File: src/rtl/regfile_mp.sv
// Multi-port register file with two write ports, optional registered
// write-first read, optional hardwired-zero entry 0 and a sequenced bulk clear.
module regfile_mp #(
   parameter int WIDTH    = 16,
   parameter int DEPTH    = 8,
   parameter int NRD      = 2,
   parameter int READ_LAT = 0,
   parameter int ZERO_REG = 0,
   localparam int AW      = $clog2(DEPTH)
) (
   input  logic                 clk,
   input  logic                 reset_n,
   input  logic                 we0,
   input  logic [AW-1:0]        waddr0,
   input  logic [WIDTH-1:0]     wdata0,
   input  logic                 we1,
   input  logic [AW-1:0]        waddr1,
   input  logic [WIDTH-1:0]     wdata1,
   input  logic [NRD*AW-1:0]    raddr,
   output logic [NRD*WIDTH-1:0] rdata,
   input  logic                 clr_req,
   output logic                 clr_busy,
   output logic                 wr_drop
);

   typedef enum logic {IDLE, CLEAR} state_t;

   localparam logic [AW-1:0] LAST = AW'(DEPTH - 1);

   state_t                         state, state_nxt;
   logic [AW-1:0]                  ptr, ptr_nxt;
   logic                           clr_wr;
   logic [DEPTH-1:0][WIDTH-1:0]    mem, mem_nxt;
   logic                           req0, req1;
   logic                           wen0, wen1;
   logic                           drop_nxt;

   // Writes aimed at a hardwired zero entry are not real writes: never stored, never dropped.
   assign req0 = we0 & ~((ZERO_REG != 0) && (waddr0 == '0));
   assign req1 = we1 & ~((ZERO_REG != 0) && (waddr1 == '0));

   assign wen0     = req0 & (state == IDLE);
   assign wen1     = req1 & (state == IDLE);
   assign drop_nxt = (state == CLEAR) & (req0 | req1);
   assign clr_busy = (state == CLEAR);

   always_ff @(posedge clk or negedge reset_n) begin
      if (!reset_n) begin
         state   <= IDLE;
         ptr     <= '0;
         wr_drop <= 1'b0;
      end else begin
         state   <= state_nxt;
         ptr     <= ptr_nxt;
         wr_drop <= drop_nxt;
      end
   end

   always_comb begin
      state_nxt = state;
      ptr_nxt   = ptr;
      clr_wr    = 1'b0;
      case (state)
         IDLE: begin
            if (clr_req) begin
               state_nxt = CLEAR;
               ptr_nxt   = '0;
            end
         end
         CLEAR: begin
            clr_wr  = 1'b1;
            ptr_nxt = ptr + AW'(1);
            if (ptr == LAST) state_nxt = IDLE;
         end
         default: state_nxt = IDLE;
      endcase
   end

   // Next storage image; user writes and clear writes never overlap (IDLE vs CLEAR).
   always_comb begin
      mem_nxt = mem;
      if (wen0) mem_nxt[waddr0] = wdata0;
      if (wen1) mem_nxt[waddr1] = wdata1;
      if (clr_wr) mem_nxt[ptr] = '0;
      if (ZERO_REG != 0) mem_nxt[0] = '0;
   end

   always_ff @(posedge clk or negedge reset_n) begin
      if (!reset_n) mem <= '0;
      else          mem <= mem_nxt;
   end

   // Registered reads sample the post-edge image, giving write-first behaviour for free.
   genvar gi;
   generate
      for (gi = 0; gi < NRD; gi++) begin : g_rd
         logic [AW-1:0] a;
         assign a = raddr[gi*AW +: AW];
         if (READ_LAT == 0) begin : g_comb
            assign rdata[gi*WIDTH +: WIDTH] = mem[a];
         end else begin : g_reg
            logic [WIDTH-1:0] q;
            always_ff @(posedge clk or negedge reset_n) begin
               if (!reset_n) q <= '0;
               else          q <= mem_nxt[a];
            end
            assign rdata[gi*WIDTH +: WIDTH] = q;
         end
      end
   endgenerate

endmodule

File: config.mk
export PLATFORM = ihp-sg13g2
export DESIGN_NAME = regfile_mp
export DESIGN_NICKNAME = d
export VERILOG_FILES = /design/src/rtl/regfile_mp.sv
export SDC_FILE = /design/constraint.sdc
export NUM_CORES = 1
export LEC_CHECK = 0
export ABC_CLOCK_PERIOD_IN_PS = 1100
export BUFFER_PORTS_ARGS = -buffer_cell sg13g2_buf_2
export CORE_MARGIN = 25
export CORE_UTILIZATION = 50
export DETAILED_ROUTE_END_ITERATION = 8
export PLACE_DENSITY = 0.75
export SLEW_MARGIN = 20
export SYNTH_ARGS = -nofsm -noshare
export SYNTH_HDL_FRONTEND = slang
export SYNTH_SLANG_ARGS = --single-unit
File: constraint.sdc
create_clock -name clk -period 1.1 [get_ports clk]
set_clock_uncertainty 0.05 [all_clocks]
set_input_delay 0.11 -clock clk [delete_from_list [all_inputs] [get_ports clk]]
set_output_delay 0.11 -clock clk [all_outputs]
set_load 0.05 [all_outputs]
## Word-level counts from Yosys, hierarchy flattened

Cells that the tools add are included.

| operators by class | value |
|---|---|
| bitwise logic cells | 7 |
| reductions and logical operators | 3 |
| equal/unequal tests | 2 |
| $add $sub $neg | 1 |
| mux-type cells | 21 |
| $lt $le $gt $ge | 8 |

Operators with widths:

| operator | count |
|---|---|
| 2-to-1 mux 128 bit | 3 |
| bitwise mux 128 bit | 2 |
| demux 16 bit (select 3 bit) | 3 |
| bitwise AND 128 bit | 1 |
| inverter 128 bit | 1 |
| binary-select mux 16 bit (select 3 bit) | 2 |
| 2-to-1 mux 16 bit | 5 |
| < comparator 3 x 4 -> 1 bit (second input constant) | 5 |
| >= comparator 3 x 1 -> 1 bit (second input constant) | 3 |
| one-hot mux 3 bit (2 select lines) | 1 |
| adder 3 x 1 -> 3 bit (second input constant) | 1 |
| bitwise AND 1 bit | 3 |
| equality test 3 bit (second input constant) | 1 |
| logical AND 1 bit | 3 |
| 2-to-1 mux 1 bit | 3 |
| 2-to-1 mux 3 bit | 1 |
| != test 2 bit (second input constant) | 1 |
| one-hot mux 1 bit (2 select lines) | 1 |
| inverter 1 bit | 1 |
| OR 1 bit | 1 |

| word-level totals | value |
|---|---|
| output and inout port bits | 34 |
| logic and storage cells | 53 |
| bits of input ports | 49 |
| flip-flop bits (word level) | 133 |

## Depth between registers and ports, before layout

Gate-level depths: netlist of the first run.

| logic depth | value |
|---|---|
| word-level depth | 10 |
| mapped depth | 8 |
| gate-level depth less buffers | 4 |

## Least setup slack after synthesis of the first run

Ideal clock, no wire load.

| timing path | value |
|---|---|
| path type | register to register |
| start point | register state, in the netlist clr_busy |
| end point | register mem[10] (netlist bit) |
| setup time | 0.126 ns |
| required time | 0.924 ns |
| buffers on the path | 3 |
| setup slack | -0.202 ns |
| period minus slack after synthesis | 1.302 ns |
| arrival time | 1.126 ns |
| cell stages (with the launch flop) | 8 |
| path through | dfrbpq_1 buf_16 nand2b_2 buf_8 nor4_2 buf_8 a221oi_1 nor3_2 |

RTL lines:

| item | line | source |
|---|---|---|
| start: declaration | 30 | `state_t state, state_nxt;` |
| start signal: assignment | 53 | `state <= state_nxt;` |
| end signal: assignment | 90 | `else mem <= mem_nxt;` |
| end: declaration | 33 | `logic [DEPTH-1:0][WIDTH-1:0] mem, mem_nxt;` |

==> summary.md, run 1 <==
| Metric | Value |
|---|---|
| Detailed Route Iter0 Violations | `905` |
| Pwr per Cell Area | `1170 nW/µm²` |
| Layout cell share with drive strength beyond 1 | `41.7%` |
| # Taps | `0` |
| I/O pin total | `83` |
| Compound-Gate Fraction of Synth Area | `11.8%` |
| Syn-to-layout area delta | `39.4%` |
| Area of the multi-input gates | `~8400 µm²` |
| LEAKAGE | `0.809 µW` |
| Hold slack | `0.0350 ns` |
| Worst EP required | `between 1 and 1.5 ns` |
| Reg2Reg Capture Point | `mem[37]$_DFF_PN0_` |
| Max Slew Vio Count | `0` |
| Most common cell in the netlist | `dfrbpq_1` |
| Max-fanout violation count | `1` |
| Via/cell ratio | `8.13` |
| Top fanout value on the critical path | `6` |
| Largest area contributor in the netlist | `dfrbpq_1` |
| Seq/Total Area, Yosys | `40.6%` |
| Clk root buf | `buf_8` |
| Data arrival, critical path | `1.46 ns` |
| Post-detail-place hpwl | `around 36 mm` |
| Final Wtd Congestion | `0.610` |
| XOR/XNOR share of the synthesized area | `0.181%` |
| Gr ovfl total | `0` |
| R2r setup slk | `-0.16 ns` |
| CTS H-tree lvls | `5` |
| CTS tree | `built` |
| Fmax | `between 0.7 and 0.8 GHz` |
| Cells after Synth | `861` |
| Crit Path Category | `reg -> reg` |
| Wire per inst | `46.3 µm` |
| Tmin final | `1.26 ns` |
| Initial Util | `51.6%` |
| Die ar. | `between 50000 and 60000 µm²` |
| Syn_nets | `910` |
| Final worst slack | `-0.161 ns` |
| Die W | `229 µm` |
| Worst VDD drop | `13800 µV` |
| Share of the synthesized area in the top cell type | `40.6%` |
| RSZ-0062 raised after global routing | `yes` |
| Mux contribution to synthesized area | `18.8%` |
| Clock Tree Buf Depth | `3` |
| CTS clock-pin slew for the worst setup and hold paths | `0.02 ns` |
| Cts bufs inserted | `49` |
| Max_cap viols | `0` |
| Critical Path End Type | `flop` |
| Core Util, Final | `a little over 70%` |
| Worst-Margin Slew | `0.280 ns` |
| Register area | `between 6000 and 7000 µm²` |
| Reg-to-reg startpoint | `clr_busy$_DFF_PN0_` |
| Final non-filler cell total | `1143` |
| Height of the die | `229 µm` |
| Vias | `9295` |
| Slew HR | `88.8%` |
| Post-synth cell types | `29` |
| Layout fillers | `around 1200` |
| Vias in the first global route | `about 8600` |
| Combinational family with the most area after synthesis | `simple AND/OR/NAND/NOR gates` |
| DRT antenna net count | `0` |
| Sink Count | `133` |
| Main synth FF type | `dfrbpq_1` |
| Clock insertion delay at the later pin of the skew report | `0.37 ns` |
| Total Routing Usage GR | `12.3%` |
| Final hold vios | `0` |
| Initial antenna violation count | `0` |
| Simple-gate share of the synthesized area | `~20%` |
| Failing checks | `max-fanout violations, negative setup slack` |
| Top cells by area, synth | `dfrbpq_1 (41%), mux4_1 (15%), a221oi_1 (12%)` |
| Final setup viols | `between 150 and 200` |
| Antenna diodes | `0` |
| Cells after DPL | `995` |
| Final #Nets | `1188` |
| Hold crit path type | `in -> async` |
| Most frequent cells after synthesis | `dfrbpq_1 (133), nor2_1 (131), a221oi_1 (128)` |
| First-pass GRT wire length | `about 71 mm` |
| Port Buffer Count | `82` |
| Period Utilization, post-route | `115%` |
| Yosys reg bits | `133` |
| Largest net degree at the start of global routing | `17` |
| Remaining DRCs | `0` |
| Ys Warns | `1` |
| Final WL | `53.0 mm` |
| Core area | `31000 µm²` |
| Crit start category | `flop` |
| Mean Syn Cell Area | `18.6 µm²` |
| Row cnt | `46` |
| Reg2reg path depth | `8` |
| DR pass1 iterations | `5` |
| Status | `finished with violations` |
| Synth Cell Area | `16000 µm²` |
[worst max-delay path, stage by stage (launching register included)]
cell      delay, ns
dfrbpq_2       0.22
buf_8          0.10
nor3_2         0.12
buf_8          0.12
nand2_2        0.10
buf_8          0.11
buf_8          0.08
a221oi_1       0.16
nor3_1         0.08
[where the power goes]
part	internal [µW]	switching [µW]	total, µW
clock	4330	1870	6200
combinational	4820	4220	9050
sequential	9640	1180	10800
[per-layer routing]
layer,wire (µm),global-route usage (%)
Metal2,24200,30.1
Metal4,6510,0.976
Metal5,324,0.0804
Metal3,21900,19.4
[layout make-up]
| class | count | share of cell area, % |
|---|---|---|
| clock inverters | 5 | 0.122 |
| inverters | 3 | 0.0730 |
| repair buffers | 371 | 25.8 |
| multi-input cells | 581 | 37.5 |
| clock buffers | 50 | 6.76 |
| flip-flops and latches | 133 | 29.8 |
[cells by family (layout without fill, tap and decap cells)]
kind of cell,Yosys count,after routing
AO/OA/AOI/OAI,132,132
XOR/XNOR,2,2
buffers and inverters,147,429
flip-flops,133,133
multiplexers,96,96
AND/OR/NAND/NOR,351,351
[flip-flops by register name, indices dropped and copies added, names as in the netlist]
| register | flops |
|---|---|
| mem | 128 |
| ptr | 3 |
| wr_drop | 1 |
| clr_busy | 1 |
[placed cells by master (no fill, tap or decap), drive strengths merged, types with 5 or more instances in the layout]
| cell | instances |
|---|---|
| nand3b | 5 |
| mux4 | 64 |
| and2 | 35 |
| nor2b | 5 |
| buf | 402 |
| dlygate4sd3 | 18 |
| mux2 | 32 |
| nor2 | 140 |
| a221oi | 128 |
| nand2 | 8 |
| dfrbpq | 133 |
| inv | 8 |
| nand2b | 13 |
| nor3 | 136 |
[worst max path at each step]
| stage | from | to | slack (ns) | depth (start not counted) |
|---|---|---|---|---|
| floorplan | clr_busy$_DFF_PN0_ | mem[10]$_DFF_PN0_ | -0.13 | 7 |
| global route | mem[99]$_DFF_PN0_ | rdata[19] | -0.18 | 3 |
| detailed placement | we0 | mem[91]$_DFF_PN0_ | -0.11 | 8 |
| finish | clr_busy$_DFF_PN0_ | mem[37]$_DFF_PN0_ | -0.16 | 8 |
| global placement | we0 | mem[93]$_DFF_PN0_ | -0.06 | 8 |
| CTS | mem[86]$_DFF_PN0_ | rdata[6] | -0.13 | 3 |
[metrics by stage]
stage                     worst slack [ns]  power, µW  setup TNS [ns]  area (µm²)
after floorplan                     -0.127      14900           -4.10       16300
after global placement             -0.0639      17400           -1.79       18200
after detailed placement            -0.108      17500           -4.39       18200
after CTS                           -0.129      24800           -3.32       21100
after global routing                -0.184      26800          -19.16       22400
final                               -0.161      26100          -13.21       22400
[what timing repair did]
action | in CTS | in global routing
gates resized for setup | 158 | 145
hold endpoints to repair | 133 | 0
hold buffers | 19 | 0
endpoints found under the setup margin | 110 | 162
pin swaps | 29 | 90
setup buffers | 38 | 42
Power figures use the tool's default switching activity.
==> run 2: changes to the inputs <==
CORE_UTILIZATION = 55   (was 50)
PLACE_DENSITY = 0.81   (was 0.75)
==> summary.md, run 2 (same netlist as run 1, synthesis figures left out) <==
| Metric | Value |
|---|---|
| Status | `finished with violations` |
| Failing checks | `max-fanout violations, negative setup slack` |
| Max Slew Vio Count | `0` |
| Critical Path End Type | `flop` |
| Gr busiest metal | `Metal2` |
| Hold crit path type | `in -> reg` |
| Wire per inst | `about 49 µm` |
| Pwr per Cell Area | `about 1200 nW/µm²` |
| Core Util, Final | `just under 80%` |
| Worst VDD drop | `25200 µV` |
| Die W | `221 µm` |
| Initial Util | `56.7%` |
| Commonest non-fill, non-tap cell in the layout | `buf_8` |
| CTS tree | `built` |
| Worst EP required | `1.30 ns` |
| Detailed Route Iter0 Violations | `1312` |
| DRT antenna net count | `0` |
| Top fanout value on the critical path | `6` |
| Sink Count | `about 130` |
| CTS clock-pin slew for the worst setup and hold paths | `0.03 ns` |
| Final #Nets | `between 1000 and 1500` |
| CTS H-tree lvls | `5` |
| Max-fanout violation count | `1` |
| Biggest register | `mem` |
| First-pass GRT wire length | `77.6 mm` |
| Syn-to-layout area delta | `39.1%` |
| Tmin final | `1.30 ns` |
| # Taps | `0` |
| Final WL | `56.7 mm` |
| Clk root buf | `buf_8` |
| Final setup viols | `around 160` |
| Core area | `28300 µm²` |
| Period Utilization, post-route | `118%` |
| Antenna diodes | `0` |
| Cells after DPL | `999` |
| Final worst slack | `-0.199 ns` |
| Clock insertion delay at the later pin of the skew report | `0.38 ns` |
| Port Buffer Count | `82` |
| Vias in the first global route | `9043` |
| Fmax | `roughly 0.77 GHz` |
| Largest net degree at the start of global routing | `17` |
| Clock Tree Buf Depth | `3` |
| Crit start category | `flop` |
| Vias | `9885` |
| Initial antenna violation count | `0` |
| Row cnt | `44` |
| Biggest regs | `mem: 128 flops, ptr: 3 flops` |
| RSZ-0062 raised after global routing | `yes` |
| Height of the die | `221 µm` |
| DR pass1 iterations | `5` |
| Crit Path Category | `reg -> reg` |
| Post-detail-place hpwl | `35.4 mm` |
| Cts bufs inserted | `49` |
| Pre-CTS worst setup slack | `-0.138 ns` |
| Max FFs per register | `roughly 130` |
| Via/cell ratio | `between 8 and 9` |
| Slew HR | `88.5%` |
| Gr ovfl total | `0` |
| Hold slack | `0.0503 ns` |
| Total Routing Usage GR | `14.7%` |
| Final non-filler cell total | `1148` |
| Worst-Margin Slew | `0.288 ns` |
| LEAKAGE | `about 0.65 µW` |
| Max_cap viols | `0` |
| Final hold vios | `0` |
| Grt Metal2 use | `36.0%` |
| Data arrival, critical path | `1.50 ns` |
| Metal4 global-route usage | `3.51%` |
| Final Wtd Congestion | `0.616` |
| Die ar. | `between 40000 and 50000 µm²` |
| GR Metal3 Demand/Resource | `a little over a fifth` |
| Remaining DRCs | `0` |
| I/O pin total | `83` |
| Commonest cells after routing, fill and taps aside | `buf_8 (148), a221oi_1 (128), nor2_1 (124), buf_1 (106), dfrbpq_2 (99)` |
| Layout cell share with drive strength beyond 1 | `around two fifths` |
run 2: cell types whose count changed in the layout (fill, tap and decap cells not counted), sizes merged:
cell | before | now
buf | 402 | 406
dlygate4sd2 | 1 | 0
dlygate4sd3 | 18 | 20
run 2: repair_timing:
| item | CTS | global route |
|---|---|---|
| setup endpoints to repair | 149 | 161 |
| hold buffers | 20 | 0 |
| setup buffers | 56 | 24 |
| gates cloned | 0 | 0 |
| pin swaps | 93 | 55 |
| resized for setup | 208 | 76 |
| hold endpoints to repair | 133 | 0 |
run 2: final timing paths:
check	startpoint	endpoint	slack (ns)	cells after the start
setup / recovery	clr_busy$_DFF_PN0_	mem[54]$_DFF_PN0_	-0.20	6
hold / removal	wdata0[6]	mem[86]$_DFF_PN0_	0.05	4
setup reg to reg	clr_busy$_DFF_PN0_	mem[54]$_DFF_PN0_	-0.20	6
hold reg to reg	ptr[1]$_DFFE_PN0P_	ptr[1]$_DFFE_PN0P_	0.31	2
max in group asynchronous	reset_n	mem[95]$_DFF_PN0_	0.22	4
min in group asynchronous	reset_n	mem[127]$_DFF_PN0_	0.37	2
run 2: critical path, stage by stage (launching register included):
cell and delay, ns:
dfrbpq_2 0.22, buf_8 0.09, nand2b_1 0.09, nand3b_1 0.21, buf_8 0.14, a221oi_1 0.27, nor3_2 0.09
run 2: area by class of cell:
cell class                 count  area, µm²
clock buffer                  49       1500
inverter                       3       16.3
clock inverter                 5       27.2
timing repair buffer         377       5770
sequential                   133       6700
multi-input combinational    581       8290
fill                         895       5960
run 2: per-layer routing:
layer   up-vias  wire (µm)
Metal5        -        411
Metal4       63       8990
Metal3     1117      22400
Metal2     4692      24800
Metal1     4013          -
run 2: power by group:
part,internal (µW),switching (µW)
Sequential,9700,1260
Clock,4320,1920
Combinational,4420,4350
Total,18400,7530
run 2: stage by stage:
step,power [µW],setup TNS (ns),cell area (µm²)
after detailed placement,17400,-8.69,18300
after CTS,25000,-5.62,21700
after global placement,17200,-4.50,18300
after global routing,26600,-27.35,22300
after floorplan,14900,-4.10,16300
final,26000,-17.78,22300
